<file path="config.mk">
export PLATFORM = ihp-sg13g2
export DESIGN_NAME = instr_fetch
export DESIGN_NICKNAME = d
export VERILOG_FILES = /design/src/rtl/my_risc_pkg.sv /design/src/rtl/instr_queue.sv /design/src/rtl/instr_fetch.sv
export SDC_FILE = /design/constraint.sdc
export NUM_CORES = 1
export LEC_CHECK = 0
export BUFFER_PORTS_ARGS = -buffer_cell sg13g2_buf_1
export CORE_ASPECT_RATIO = 1.4
export CORE_UTILIZATION = 62
export CTS_CLUSTER_DIAMETER = 120
export DETAILED_ROUTE_END_ITERATION = 6
export HOLD_SLACK_MARGIN = 0.05
export PLACE_DENSITY = 0.88
export SYNTH_ARGS = -nofsm -noshare
export SYNTH_HDL_FRONTEND = slang
export SYNTH_SLANG_ARGS = --single-unit
</file>
<file path="constraint.sdc">
create_clock -name clk -period 2.7 [get_ports clk]
set_input_delay 0.135 -clock clk [delete_from_list [all_inputs] [get_ports clk]]
set_output_delay 0.135 -clock clk [all_outputs]
set_load 0.03 [all_outputs]
</file>
<file path="src/rtl/my_risc_pkg.sv">
// Shared fetch-side types and constants for the my_risc core.
package my_risc_pkg;

    localparam int unsigned XLEN = 32;

    typedef logic [XLEN-1:0] pc_t;

    localparam logic [XLEN-1:0] NOP_INSTR        = 32'h0000_0013;
    localparam pc_t             RESET_PC_DEFAULT = 32'h0000_0000;

    // One decoded-side queue entry: the word and the address it came from.
    typedef struct packed {
        logic [XLEN-1:0] instr;
        pc_t             pc;
    } fetch_entry_t;

endpackage

</file>
<file path="src/rtl/instr_queue.sv">
// Small synchronous FIFO of fetched instructions with flush, count and full/empty.
module instr_queue
    import my_risc_pkg::*;
#(
    parameter int unsigned DEPTH = 2
) (
    input  logic                         clk,
    input  logic                         rst_n,
    input  logic                         push,
    input  fetch_entry_t                 din,
    input  logic                         pop,
    input  logic                         flush,
    output fetch_entry_t                 head,
    output logic [$clog2(DEPTH+1)-1:0]   count,
    output logic                         full,
    output logic                         empty
);

    localparam int unsigned CW = $clog2(DEPTH + 1);
    localparam int unsigned AW = (DEPTH > 1) ? $clog2(DEPTH) : 1;

    fetch_entry_t    mem [DEPTH];
    logic [AW-1:0]   rd_ptr_q;
    logic [AW-1:0]   wr_ptr_q;
    logic [CW-1:0]   count_q;
    logic            do_push;
    logic            do_pop;

    function automatic logic [AW-1:0] ptr_inc(input logic [AW-1:0] p);
        return (p == AW'(DEPTH - 1)) ? '0 : p + AW'(1);
    endfunction

    assign full    = (count_q == CW'(DEPTH));
    assign empty   = (count_q == '0);
    assign count   = count_q;
    assign head    = mem[rd_ptr_q];
    assign do_pop  = pop && !empty;
    // A push into a full queue is only legal when the head leaves in the same cycle.
    assign do_push = push && (!full || do_pop);

    always_ff @(posedge clk or negedge rst_n) begin
        if (!rst_n) begin
            rd_ptr_q <= '0;
            wr_ptr_q <= '0;
            count_q  <= '0;
        end else if (flush) begin
            rd_ptr_q <= '0;
            wr_ptr_q <= '0;
            count_q  <= '0;
        end else begin
            if (do_push) wr_ptr_q <= ptr_inc(wr_ptr_q);
            if (do_pop)  rd_ptr_q <= ptr_inc(rd_ptr_q);
            count_q <= count_q + CW'(do_push) - CW'(do_pop);
        end
    end

    always_ff @(posedge clk) begin
        if (do_push && !flush) mem[wr_ptr_q] <= din;
    end

    push_overflow: assert property (@(posedge clk) disable iff (!rst_n)
                                    !(push && full && !pop));

endmodule

</file>
<file path="src/rtl/instr_fetch.sv">
// Instruction fetch: PC, credit-limited imem requests, in-order response queue, redirect/drop.
// Optional build macro IFETCH_MISALIGN_CHK_EN halts fetch on an unaligned redirect target.
module instr_fetch
    import my_risc_pkg::*;
#(
    parameter pc_t         RESET_PC = RESET_PC_DEFAULT,
    parameter int unsigned QDEPTH   = 2
) (
    input  logic        clk,
    input  logic        rst_n,
    output logic        imem_req_valid,
    input  logic        imem_req_ready,
    output logic [31:0] imem_req_addr,
    input  logic        imem_rsp_valid,
    input  logic [31:0] imem_rsp_data,
    output logic        instr_valid,
    input  logic        instr_ready,
    output logic [31:0] instr,
    output logic [31:0] instr_pc,
    input  logic        redirect_valid,
    input  logic [31:0] redirect_pc,
    output logic        fetch_misalign
);

    localparam int unsigned CW = $clog2(QDEPTH + 1);
    localparam int unsigned SW = CW + 1;

    pc_t           pc_q, pc_d;
    pc_t           rsp_pc_q, rsp_pc_d;
    pc_t           last_pc_q;
    pc_t           redirect_tgt;
    logic [CW-1:0] outstanding_q, outstanding_d;
    logic [CW-1:0] drop_q, drop_d;
    logic [SW-1:0] inflight;
    logic          running_q;
    logic          halted;
    logic          credit_ok;
    logic          req_fire;
    logic          rsp_drop;

    logic          q_push, q_pop, q_full, q_empty;
    logic [CW-1:0] q_count;
    fetch_entry_t  q_din, q_head;

    instr_queue #(.DEPTH(QDEPTH)) u_queue (
        .clk   (clk),
        .rst_n (rst_n),
        .push  (q_push),
        .din   (q_din),
        .pop   (q_pop),
        .flush (redirect_valid),
        .head  (q_head),
        .count (q_count),
        .full  (q_full),
        .empty (q_empty)
    );

`ifdef IFETCH_MISALIGN_CHK_EN
    logic halted_q;
    logic misalign_q;

    // An unaligned target parks the fetcher until the next aligned redirect.
    always_ff @(posedge clk or negedge rst_n) begin
        if (!rst_n) begin
            halted_q   <= 1'b0;
            misalign_q <= 1'b0;
        end else begin
            misalign_q <= redirect_valid && (redirect_pc[1:0] != 2'b00);
            if (redirect_valid) halted_q <= (redirect_pc[1:0] != 2'b00);
        end
    end

    assign halted         = halted_q;
    assign fetch_misalign = misalign_q;
    assign redirect_tgt   = redirect_pc;
`else
    assign halted         = 1'b0;
    assign fetch_misalign = 1'b0;
    assign redirect_tgt   = redirect_pc & 32'hFFFF_FFFC;
`endif

    // Issue, response accounting and redirect bookkeeping.
    always_comb begin
        inflight       = {1'b0, outstanding_q} + {1'b0, q_count};
        credit_ok      = !q_full && (inflight < SW'(QDEPTH));
        imem_req_valid = running_q && credit_ok && !redirect_valid && !halted;
        req_fire       = imem_req_valid && imem_req_ready;

        rsp_drop = imem_rsp_valid && (drop_q != '0);
        q_push   = imem_rsp_valid && (drop_q == '0);
        q_din    = '{instr: imem_rsp_data, pc: rsp_pc_q};
        q_pop    = instr_valid && instr_ready;

        outstanding_d = outstanding_q + CW'(req_fire) - CW'(imem_rsp_valid);

        pc_d     = pc_q;
        rsp_pc_d = rsp_pc_q;
        drop_d   = drop_q;
        if (redirect_valid) begin
            pc_d     = redirect_tgt;
            rsp_pc_d = redirect_tgt;
            drop_d   = outstanding_d;
        end else begin
            if (req_fire) pc_d     = pc_q + 32'd4;
            if (q_push)   rsp_pc_d = rsp_pc_q + 32'd4;
            if (rsp_drop) drop_d   = drop_q - CW'(1);
        end
    end

    always_ff @(posedge clk or negedge rst_n) begin
        if (!rst_n) begin
            pc_q          <= RESET_PC;
            rsp_pc_q      <= RESET_PC;
            last_pc_q     <= RESET_PC;
            outstanding_q <= '0;
            drop_q        <= '0;
            running_q     <= 1'b0;
        end else begin
            pc_q          <= pc_d;
            rsp_pc_q      <= rsp_pc_d;
            outstanding_q <= outstanding_d;
            drop_q        <= drop_d;
            running_q     <= 1'b1;
            if (instr_valid) last_pc_q <= q_head.pc;
        end
    end

    assign imem_req_addr = pc_q;
    assign instr_valid   = !q_empty && !halted;
    assign instr         = instr_valid ? q_head.instr : NOP_INSTR;
    assign instr_pc      = instr_valid ? q_head.pc : last_pc_q;

endmodule

</file>
After elaboration in Yosys (flattened, before gate mapping). Memory sizes are Yosys's and may differ from the RTL's. Index checks and enable logic that the tools add are counted.

Word-level logic and storage cells: 61. Memories: 1. Bits in registers: 105. Output and inout port bits: 99. Bits of input ports: 70. Memory bits (writable): 128.

Reduce and logical (&&, ||, !) cells: 22. Muxes and demuxes: 17. Order comparisons: 1. Equal/unequal tests: 1. Add/subtract/negate cells: 10.

Memories: u_queue.mem (depth 2, bits a word 64, rd ports 1, clocked after memory_dff 0, write ports 1, line instr_queue.sv:22) `fetch_entry_t mem [DEPTH];`.

Operators with widths (number): $mux 32 (6); $add 32x3->32 const B (2); $reduce_bool 2->1 (6); $logic_and 1x1->1 (10); $mux 1 (8); $mux 2 (3); $add 2x1->2 (2); $logic_not 2->1 (2); $sub 2x1->2 (2); $add 2x2->3 (1); $logic_not 1->1 (3); $lt 3x2->1 const B (1); $add 1x1->1 const B (2); $eq 2x2->1 const B (1); $sub 2x1->2 const B (1); $logic_or 1x1->1 (1).

Logic depth before layout (Yosys ltp). Gate-level depths: netlist (run 1).

Depth after elaboration: 9. Mapped depth: 9. Depth with buffers taken out: 5.

Hierarchy. From an unflattened synthesis (run 1), not the netlist that was laid out.

Cell total of the unflattened synthesis: 911. Area total of the unflattened synthesis: 20243.1 sq um.

Modules (own cells, without submodules): instr_queue (times used 1, seq. area each 6466.5 sq um, area each 10714.0 sq um, cells each 373); instr_fetch (times used 1, seq. area each 4751.9 sq um, area each 9529.1 sq um, cells each 538).

Least setup slack after synthesis (run 1). No wires, ideal clock.

Kind: reg-to-reg. Start: register pc_q[8], in the netlist imem_req_addr[8]. End: register pc_q[26], in the netlist imem_req_addr[26]. Arrival time: 1.216 ns. Cell stages (with the launch flop): 9. Buffers on the path: 3. Data required time: 2.580 ns. Period minus slack after synthesis: 1.336 ns. Path slack: 1.364 ns. Setup time: 0.120 ns. Cell sequence: dfrbpq_1 buf_8 and4_1 and4_1 buf_2 nand4_1 buf_1 or4_1 nand3_1.

Cells in the longest elaborated chain, start to end: 3.

Ends and longest elaborated chain: start: declaration (line instr_fetch.sv:28) `pc_t pc_q, pc_d;`; start signal: assignment (line instr_fetch.sv:119) `pc_q <= pc_d;`; $add 32x3->32 (line instr_fetch.sv:104) `if (req_fire) pc_d = pc_q + 32'd4;`; $mux 32 (line instr_fetch.sv:104); $mux 32 (line instr_fetch.sv:99) `if (redirect_valid) begin`.

Every way passes these cells. The select of a mux whose other input is x is not followed. A chain may end at the register's enable or synchronous reset.

Worst setup path after layout (run 1).
Start: register u_queue.count_q[0], in the netlist u_queue.count[0]. End: output instr_pc[3].

Cells in the longest elaborated chain, start to end: 2.

Ends and longest elaborated chain: start: declaration (line instr_queue.sv:25) `logic [CW-1:0] count_q;`; start signal: assignment (line instr_queue.sv:53) `count_q <= count_q + CW'(do_push) - CW'(do_pop);`; $logic_not 2->1 (line instr_queue.sv:34) `assign empty = (count_q == '0);`; $mux 32; end: declaration (line instr_fetch.sv:19) `output logic [31:0] instr_pc,`.

Every way passes these cells.

==> results of run 1 <==
[layer usage]
| metal | wire length [um] | track usage (%) |
|---|---|---|
| Metal2 | 20500 | 28.2 |
| Metal3 | 15500 | 15.4 |
| Metal4 | 1490 | 0.408 |
| Metal5 | 5 | 0 |
[area by class of cell]
cell class	count	area share, %
flip-flops and latches	225	46.2
inverters	19	0.433
clock buffers	42	7.16
clock inverters	1	0.0228
repair buffers	292	10.2
multi-input cells	683	32.1
tie cells	128	3.89
[worst reg2reg max path: cells and delay by family (launching register included)]
family	cells	stage delay, ps
and+or+nand+nor	4	710
buffers and inverters	2	520
muxes	1	220
DFF	1	190
[flip-flops by register name, summed over array words and instances (netlist names)]
| name | flops |
|---|---|
| u_queue.mem | 124 |
| u_queue.wr_ptr_q | 1 |
| outstanding_q | 2 |
| imem_req_addr | 30 |
| rsp_pc_q | 30 |
| running_q | 1 |
| u_queue.rd_ptr_q | 1 |
| last_pc_q | 32 |
| u_queue.count | 2 |
| drop_q | 2 |
[synthesized netlist by cell type]
| library cell | count | area (um2) |
|---|---|---|
| nor4_2 | 3 | 65.3 |
| a22oi_1 | 2 | 21.7 |
| or2_1 | 5 | 45.4 |
| nor2_1 | 22 | 160 |
| nand2b_1 | 38 | 345 |
| buf_2 | 9 | 81.6 |
| dfrbpq_1 | 225 | 11000 |
| nor2b_1 | 50 | 454 |
| inv_1 | 19 | 103 |
| mux2_1 | 138 | 2500 |
| or3_1 | 1 | 12.7 |
| a21o_1 | 5 | 63.5 |
| xnor2_1 | 14 | 203 |
| a21oi_1 | 70 | 635 |
| and4_1 | 15 | 218 |
| and2_1 | 12 | 109 |
| nand3_1 | 44 | 399 |
| tielo | 1 | 7.26 |
| xor2_1 | 7 | 102 |
| buf_8 | 18 | 425 |
| o21ai_1 | 66 | 599 |
| nand2_1 | 121 | 878 |
| nand4_1 | 18 | 196 |
| buf_4 | 4 | 58.1 |
| or4_1 | 16 | 232 |
| and3_1 | 7 | 88.9 |
| nor4_1 | 1 | 10.9 |
| mux2_2 | 1 | 20.0 |
| nand3b_1 | 5 | 63.5 |
| nand2b_2 | 1 | 14.5 |
| tiehi | 1 | 7.26 |
| a221oi_1 | 5 | 72.6 |
| nor3_1 | 15 | 136 |
| buf_1 | 49 | 356 |
| nor2b_2 | 1 | 12.7 |
[metrics by stage]
step	hold WS, ps	total power [mW]	instance area [um2]	setup WS, ps
finish	67.0	11.8	23900	772
global route	47.5	12.2	23900	620
CTS	50.7	11.8	23800	763
detailed placement	274	8.72	21600	931
global placement	261	8.59	21600	999
floorplan	216	8.09	20600	1360
[power groups by stage]
stage | clock network, mW | logic (mW) | registers (mW)
after floorplan | 0 | 1.63 | 6.47
after global placement | 0 | 2.04 | 6.55
after detailed placement | 0 | 2.12 | 6.60
after CTS | 3.00 | 2.18 | 6.58
after global routing | 3.12 | 2.38 | 6.67
final | 2.99 | 2.18 | 6.58
[cells by family (layout without fill, tap and decap cells)]
kind of cell / Yosys count / count (layout) / synth area share (%)
simple gates: 375 / 375 / 17.4
flops: 225 / 225 / 55.9
compound gates: 148 / 148 / 7.06
mux: 139 / 139 / 12.8
buf+inv: 99 / 354 / 5.19
xor+xnor: 21 / 21 / 1.55
other cells: 2 / 128 / 0.0736
[cell usage in the layout (no fill, tap or decap), types with 20 or more instances in the layout]
cell type      synthesis  layout
buf_1                 49     258
dfrbpq_1             225     225
mux2_1               138     138
tiehi                  1     125
nand2_1              121     121
a21oi_1               70      70
o21ai_1               66      66
nor2b_1               50      50
nand3_1               44      44
nand2b_1              38      38
dlygate4sd3_1          0      34
buf_16                 0      33
nor2_1                22      22
inv_1                 19      20
[final timing paths]
path | startpoint | end | slack, ps | cells after the start
worst min-delay path | imem_rsp_data[4] | u_queue.mem[1][36] | 70 | 2
min in group asynchronous | rst_n | imem_req_addr[23] | 320 | 2
worst min register to register | last_pc_q[0] | last_pc_q[0] | 280 | 1
worst max register to register | drop_q[0] | u_queue.mem[1][60] | 940 | 7
max in group asynchronous | rst_n | last_pc_q[5] | 1710 | 4
worst max-delay path | u_queue.count[0] | instr_pc[3] | 770 | 8
[repair_timing]
item,in CTS,in global routing
endpoints found under the hold margin,43,2
hold buffers,32,2
gates resized for setup,0,0
==> metrics.txt, run 1 <==
# TYPE chip_impl_metric gauge
chip_impl_metric{name="num-nets-final",unit=""} 1457
chip_impl_metric{name="postSynthRegisterBits",unit=""} 225
chip_impl_metric{name="place_congestion",unit=""} 0.540
chip_impl_metric{name="number_of_tap_instances",unit=""} 0
chip_impl_metric{name="cts-htree-levels",unit=""} 3
chip_impl_metric{name="drt.antenna.violating_nets",unit=""} 0
chip_impl_metric{name="postRouteWirelength",unit="um"} 37500
chip_impl_metric{name="fin_skew",unit="ps"} 6.65
chip_impl_metric{name="max_clock_freq",unit="MHz"} 519
chip_impl_metric{name="netlist_area",unit="mm2"} 0.0197
chip_impl_metric{name="number_of_antenna_violations_at_the_first_check_in_global_routing",unit=""} 0
chip_impl_metric{name="io_buffers",unit=""} 163
chip_impl_metric{name="setup_viol",unit=""} 0
chip_impl_metric{name="antenna-diode-count",unit=""} 0
chip_impl_metric{name="core",unit="mm2"} 0.0312
chip_impl_metric{name="final_core_utilization",unit="%"} 76.4
chip_impl_metric{name="worst_slew_pin_slew",unit="ps"} 392
chip_impl_metric{name="initial_utilization",unit="%"} 63.1
chip_impl_metric{name="timing.final.crit_period",unit="ps"} 1930
chip_impl_metric{name="postSynthCellCount",unit=""} 1009
chip_impl_metric{name="synth_warnings",unit=""} 1
chip_impl_metric{name="maximum_number_of_pins_on_one_net_before_global_route_repair",unit=""} 9
chip_impl_metric{name="syn2layout_area_growth",unit="%"} 21.0
chip_impl_metric{name="remaining_drc_errors",unit=""} 0
chip_impl_metric{name="timing.critical_path.arrival",unit="ps"} 1790
chip_impl_metric{name="clkSinkCount",unit=""} 225
chip_impl_metric{name="postSynthAreaPerCell",unit="um2"} 19.5
chip_impl_metric{name="clk_pin_slew_worst_paths",unit="ps"} 20
chip_impl_info{name="crit_path_cells",value="nor2_1 -> buf_1 -> buf_1 -> buf_1 -> buf_1 -> nand2_1 -> o21ai_1 -> buf_1"} 1
chip_impl_metric{name="grt_pass1_wl",unit="um"} 58100
chip_impl_metric{name="slew_headroom",unit="%"} 84.4
chip_impl_info{name="min_path_type",value="input pin to flop"} 1
chip_impl_info{name="path_delay_family",value="buffers and inverters"} 1
chip_impl_info{name="cts_tree",value="done"} 1
chip_impl_metric{name="hpwlAfterDp",unit="um"} 27600
chip_impl_metric{name="drt-wirelength-per-cell",unit="um"} 27.0
chip_impl_info{name="outcome",value="complete, no violations"} 1
chip_impl_metric{name="vias_post_dr",unit=""} 8451
chip_impl_metric{name="dr.pass1.iters",unit=""} 5
chip_impl_metric{name="first_iter_violations",unit=""} 569
chip_impl_metric{name="internal_power",unit="mW"} 9.14
chip_impl_metric{name="fanout_violations",unit=""} 0
chip_impl_metric{name="synth.yosys.seq_area_share",unit="%"} 55.9
chip_impl_metric{name="p_leak",unit="nW"} 645
chip_impl_metric{name="cap_viol_max_count",unit=""} 0
chip_impl_info{name="rsz0062_at_grt",value="no"} 1
chip_impl_info{name="setup.worst_path.class",value="flop to output pin"} 1
chip_impl_metric{name="grt_use_total",unit="%"} 10.7
chip_impl_metric{name="regArea",unit="mm2"} 0.0110
chip_impl_metric{name="synth_cell_type_count",unit=""} 35
chip_impl_info{name="critical_path.most_common_cell",value="buf_1"} 1
chip_impl_metric{name="critPathRequiredTime",unit="ps"} 2570
chip_impl_metric{name="core.rowCount",unit=""} 55
chip_impl_metric{name="finalNonFillerCells",unit=""} 1390
chip_impl_metric{name="path_buf_inv",unit=""} 5
chip_impl_metric{name="grt-ovfl-total",unit=""} 0
chip_impl_metric{name="insertion_delay",unit="ps"} 280
chip_impl_metric{name="grt_pass1_vias",unit=""} 8528
chip_impl_metric{name="num-fill-cells",unit=""} 1201
chip_impl_metric{name="slowest_delay",unit="ps"} 230
chip_impl_metric{name="floorplan.die.width",unit="um"} 186
chip_impl_metric{name="finalMaxSlewViolations",unit=""} 0
chip_impl_metric{name="tritoncts.num_buffers",unit=""} 38
chip_impl_metric{name="p_sw_share",unit="%"} 22.2
chip_impl_metric{name="dieHeight",unit="um"} 246
chip_impl_metric{name="seq_power_share",unit="%"} 56.0
chip_impl_info{name="crit_path_start_kind",value="flop"} 1
chip_impl_metric{name="power_frac_comb",unit="%"} 18.6
chip_impl_info{name="end_kind",value="output pin"} 1
chip_impl_info{name="crit_path_top_delay_cell",value="dfrbpq_1"} 1
chip_impl_metric{name="postCtsSetupBuffers",unit=""} 0
chip_impl_metric{name="layout_worst_path_cycle_share",unit="%"} 71.4
chip_impl_metric{name="totalNegativeSetupSlack",unit="ps"} 0
chip_impl_metric{name="pin_count",unit=""} 169
chip_impl_metric{name="pd_cells",unit="mW/mm2"} 493
chip_impl_info{name="cts_root_buf",value="buf_8"} 1
chip_impl_metric{name="finalHoldViolations",unit=""} 0
chip_impl_metric{name="proportion_of_layout_cells_with_a_drive_suffix_above_1",unit="%"} 3.45
chip_impl_metric{name="design.die.area",unit="mm2"} 0.0457
chip_impl_metric{name="via_density",unit=""} 6.08
chip_impl_metric{name="critical_path.max_fanout",unit=""} 8
chip_impl_metric{name="net-switching-power",unit="mW"} 2.61
chip_impl_metric{name="multi_input_area",unit="mm2"} 0.00766
chip_impl_metric{name="ctsLongestPathBuffers",unit=""} 3
chip_impl_metric{name="power_frac_clock",unit="%"} 25.4
chip_impl_metric{name="vdd.ir_drop.worst",unit="mV"} 4.98
chip_impl_metric{name="placed_cells",unit=""} 1313
Note: power is estimated with default switching activity, not from simulation.
==> run 2: changes to the inputs <==
--- a/config.mk
+++ b/config.mk
@@ -5,13 +5,14 @@
 export SDC_FILE = /design/constraint.sdc
 export NUM_CORES = 1
 export LEC_CHECK = 0
+export ABC_AREA = 1
 export BUFFER_PORTS_ARGS = -buffer_cell sg13g2_buf_1
 export CORE_ASPECT_RATIO = 1.4
-export CORE_UTILIZATION = 62
+export CORE_UTILIZATION = 57
 export CTS_CLUSTER_DIAMETER = 120
 export DETAILED_ROUTE_END_ITERATION = 6
 export HOLD_SLACK_MARGIN = 0.05
-export PLACE_DENSITY = 0.88
+export PLACE_DENSITY = 0.82
 export SYNTH_ARGS = -nofsm -noshare
 export SYNTH_HDL_FRONTEND = slang
 export SYNTH_SLANG_ARGS = --single-unit
==> constraint.sdc (replaced) <==
create_clock -name clk -period 1.9 [get_ports clk]
set_input_delay 0.095 -clock clk [delete_from_list [all_inputs] [get_ports clk]]
set_output_delay 0.095 -clock clk [all_outputs]
set_load 0.03 [all_outputs]
==> metrics.txt, run 2 <==
# TYPE chip_impl_metric gauge
chip_impl_info{name="outcome",value="complete, but fails checks"} 1
chip_impl_info{name="failed_checks",value="negative setup slack"} 1
chip_impl_metric{name="proportion_of_layout_cells_with_a_drive_suffix_above_1",unit="%"} 5.30
chip_impl_metric{name="first_iter_violations",unit=""} 599
chip_impl_metric{name="setup_ws",unit="ps"} -411
chip_impl_metric{name="timing.final.crit_period",unit="ps"} 2310
chip_impl_info{name="most_numerous_cell_in_the_yosys_netlist",value="nand2_1"} 1
chip_impl_metric{name="cell_area_after_placement",unit="mm2"} 0.0219
chip_impl_metric{name="detail_route.wirelength.metal2",unit="um"} 21900
chip_impl_metric{name="num-fill-cells",unit=""} 1313
chip_impl_info{name="rsz0062_at_grt",value="yes"} 1
chip_impl_info{name="min_path_type",value="input pin to flop"} 1
chip_impl_metric{name="drt.antenna.violating_nets",unit=""} 0
chip_impl_metric{name="antenna-diode-count",unit=""} 0
chip_impl_info{name="mostFrequentLayoutCell",value="buf_1"} 1
chip_impl_metric{name="critical_path.max_fanout",unit=""} 5
chip_impl_metric{name="totalNegativeSetupSlack",unit="ps"} -3980
chip_impl_metric{name="layout_worst_path_cycle_share",unit="%"} 122
chip_impl_metric{name="number_of_antenna_violations_at_the_first_check_in_global_routing",unit=""} 0
chip_impl_metric{name="syn2layout_area_growth",unit="%"} 29.6
chip_impl_metric{name="core.rowCount",unit=""} 56
chip_impl_metric{name="design.die.area",unit="mm2"} 0.0476
chip_impl_metric{name="pin_count",unit=""} 169
chip_impl_metric{name="grt_pass1_vias",unit=""} 9623
chip_impl_metric{name="slew_headroom",unit="%"} 86.5
chip_impl_metric{name="synth.yosys.seq_area_share",unit="%"} 58.0
chip_impl_metric{name="postSynthAreaPerCell",unit="um2"} 15.9
chip_impl_metric{name="core",unit="mm2"} 0.0326
chip_impl_metric{name="setup_viol",unit=""} 17
chip_impl_info{name="synth_top_cells_by_area",value="dfrbpq_1 (58%), o21ai_1 (9.5%), nand2_1 (8.7%), a21oi_1 (4.6%), inv_1 (4.6%)"} 1
chip_impl_metric{name="worstHoldPathCells",unit=""} 5
chip_impl_info{name="cts_root_buf",value="buf_8"} 1
chip_impl_info{name="netlist_top_cells_count",value="nand2_1 (227), dfrbpq_1 (225), o21ai_1 (199), inv_1 (159), a21oi_1 (97)"} 1
chip_impl_metric{name="initial_utilization",unit="%"} 58.3
chip_impl_metric{name="critPathRequiredTime",unit="ps"} 2050
chip_impl_metric{name="regArea",unit="mm2"} 0.0110
chip_impl_metric{name="via_density",unit=""} 5.72
chip_impl_metric{name="grt_use_total",unit="%"} 11.0
chip_impl_info{name="critical_path.reg2reg.startpoint",value="imem_req_addr[3]"} 1
chip_impl_metric{name="multi_input_area",unit="mm2"} 0.00656
chip_impl_metric{name="dr.pass1.iters",unit=""} 5
chip_impl_metric{name="cap_viol_max_count",unit=""} 0
chip_impl_metric{name="pd_cells",unit="mW/mm2"} 694
chip_impl_metric{name="cts-htree-levels",unit=""} 3
chip_impl_metric{name="postSynthRegisterBits",unit=""} 225
chip_impl_metric{name="finalMaxSlewViolations",unit=""} 0
chip_impl_metric{name="insertion_delay",unit="ps"} 290
chip_impl_metric{name="synth_warnings",unit=""} 1
chip_impl_info{name="r2r_end",value="imem_req_addr[30]"} 1
chip_impl_metric{name="clk_pin_slew_worst_paths",unit="ps"} 20
chip_impl_metric{name="p_leak",unit="nW"} 690
chip_impl_metric{name="synth_cell_type_count",unit=""} 31
chip_impl_metric{name="maximum_number_of_pins_on_one_net_before_global_route_repair",unit=""} 9
chip_impl_metric{name="number_of_tap_instances",unit=""} 0
chip_impl_metric{name="drt-wirelength-per-cell",unit="um"} 23.4
chip_impl_metric{name="design_area",unit="mm2"} 0.0247
chip_impl_metric{name="dieHeight",unit="um"} 251
chip_impl_metric{name="report.power.total",unit="mW"} 17.1
chip_impl_metric{name="max_clock_freq",unit="MHz"} 433
chip_impl_metric{name="worst_slew_pin_slew",unit="ps"} 339
chip_impl_metric{name="tritoncts.num_buffers",unit=""} 38
chip_impl_metric{name="netlist.area_leader.share",unit="%"} 58.0
chip_impl_metric{name="finalNonFillerCells",unit=""} 1698
chip_impl_metric{name="ctsLongestPathBuffers",unit=""} 3
chip_impl_info{name="timing.hold.worst_endpoint",value="imem_req_addr[14]"} 1
chip_impl_metric{name="finalHoldViolations",unit=""} 0
chip_impl_info{name="crit_path_start_kind",value="flop"} 1
chip_impl_info{name="top_register",value="u_queue.mem"} 1
chip_impl_metric{name="postRouteWirelength",unit="um"} 39800
chip_impl_metric{name="largest_register_ffs",unit=""} 124
chip_impl_metric{name="remaining_drc_errors",unit=""} 0
chip_impl_metric{name="route.metal3.wl",unit="um"} 16400
chip_impl_metric{name="worstRegToRegCells",unit=""} 20
chip_impl_metric{name="routed_length_on_metal4",unit="um"} 1460
chip_impl_metric{name="r2r_slack",unit="ps"} -410
chip_impl_metric{name="fanout_violations",unit=""} 0
chip_impl_metric{name="timing.critical_path.arrival",unit="ps"} 2460
chip_impl_metric{name="clkSinkCount",unit=""} 225
chip_impl_metric{name="grt_pass1_wl",unit="um"} 62500
chip_impl_info{name="synthDominantAreaCellType",value="dfrbpq_1"} 1
chip_impl_info{name="end_kind",value="flop"} 1
chip_impl_metric{name="io_buffers",unit=""} 163
chip_impl_info{name="timing.hold.worst.start",value="redirect_pc[14]"} 1
chip_impl_info{name="largest_registers",value="u_queue.mem: 124 flops, last_pc_q: 32 flops"} 1
chip_impl_metric{name="floorplan.die.width",unit="um"} 189
chip_impl_info{name="synth_ff_type",value="dfrbpq_1"} 1
chip_impl_metric{name="netlist_area",unit="mm2"} 0.0190
chip_impl_metric{name="vdd.ir_drop.worst",unit="mV"} 11.5
chip_impl_metric{name="grt-ovfl-total",unit=""} 0
chip_impl_metric{name="postSynthCellCount",unit=""} 1193
chip_impl_metric{name="holdWs",unit="ps"} 72.2
chip_impl_info{name="cts_tree",value="done"} 1
chip_impl_info{name="setup.worst_path.class",value="flop to flop"} 1
chip_impl_metric{name="vias_post_dr",unit=""} 9708
chip_impl_info{name="final_cell_mix",value="buf_1 (347), dfrbpq_1 (221), nand2_1 (220), o21ai_1 (199), inv_1 (159)"} 1
chip_impl_metric{name="num-nets-final",unit=""} 1765
chip_impl_metric{name="fin_skew",unit="ps"} 6.92
chip_impl_metric{name="hpwlAfterDp",unit="um"} 28700
chip_impl_metric{name="placed_cells",unit=""} 1581
chip_impl_metric{name="place_congestion",unit=""} 0.520
## run 2: changes by cell type in the layout (fill, tap and decap cells not counted), sizes merged, moves of 20 or more
cell and change:
dlygate4sd3 +20, mux2 -139, o21ai +133, a21oi +28
a22oi +67, nand2 +108, buf +103, inv +142
nand2b -33, nor2b -46
## run 2: worst max-delay path by stage
| stage | startpoint | endpoint | slack [ps] |
|---|---|---|---|
| floorplan | imem_req_addr[3] | imem_req_addr[30] | -500 |
| global placement | imem_req_addr[3] | imem_req_addr[30] | -270 |
| detailed placement | imem_req_addr[3] | imem_req_addr[30] | -410 |
| CTS | imem_req_addr[3] | imem_req_addr[30] | -300 |
| global route | rsp_pc_q[4] | rsp_pc_q[31] | -550 |
| finish | imem_req_addr[3] | imem_req_addr[30] | -410 |
## run 2: cells by family after synthesis
logic type / synth area share [%]
AOI/OAI and AO/OA: 18.3
xor gates and xnor gates: 1.98
buffers and inverters: 7.73
DFF: 58.0
other: 0.0763
and+or+nand+nor: 14.0
## run 2: report_power, final
part,internal (mW),switching (mW)
combinational,1.11,2.36
clock,2.87,1.38
sequential,8.80,0.592
total,12.8,4.34
## run 2: metal layers
metal / share of wire [%] / vias up / GRT usage [%]
Metal5: 0.055 / - / 0
Metal4: 3.7 / 2 / 0.237
Metal3: 41 / 256 / 15.5
Metal2: 55 / 4456 / 29.8
Metal1: - / 4994 / -
## run 2: repair_timing
action                                  CTS  global route
pin swaps                                 7             3
hold endpoints to repair                100             0
gates resized for setup                   2            12
setup buffers                            14             8
hold buffers                             54             0
endpoints found under the setup margin   16            23
## run 2: worst max-delay path: stages (launching register included)
cell	delay [ps]
dfrbpq_2	190
nand2_2	60
nor2_2	80
nand2_2	70
nor2b_2	70
nand2_2	60
nor2_2	80
nand2_2	70
nor2_2	70
nand2_2	60
nor2_2	60
nand3_1	160
nor3_2	110
nand4_1	180
nor3_2	160
nand4_1	130
buf_2	120
nor3_2	160
nand2_2	90
xor2_1	110
o21ai_1	90
## run 2: final cells by class
cell class | count | area share (%)
tie | 128 | 3.77
clock inverter | 1 | 0.0221
timing repair buffer | 415 | 14.4
clock buffer | 42 | 6.93
sequential | 225 | 44.7
multi-input combinational | 726 | 26.6
inverter | 161 | 3.58
## run 2: through the flow
stage                     setup WS (ps)  utilization (%)
after floorplan                    -501                -
after global placement             -272             67.0
after detailed placement           -409             67.0
after CTS                          -300             75.3
after global routing               -546             75.6
final                              -411             75.6
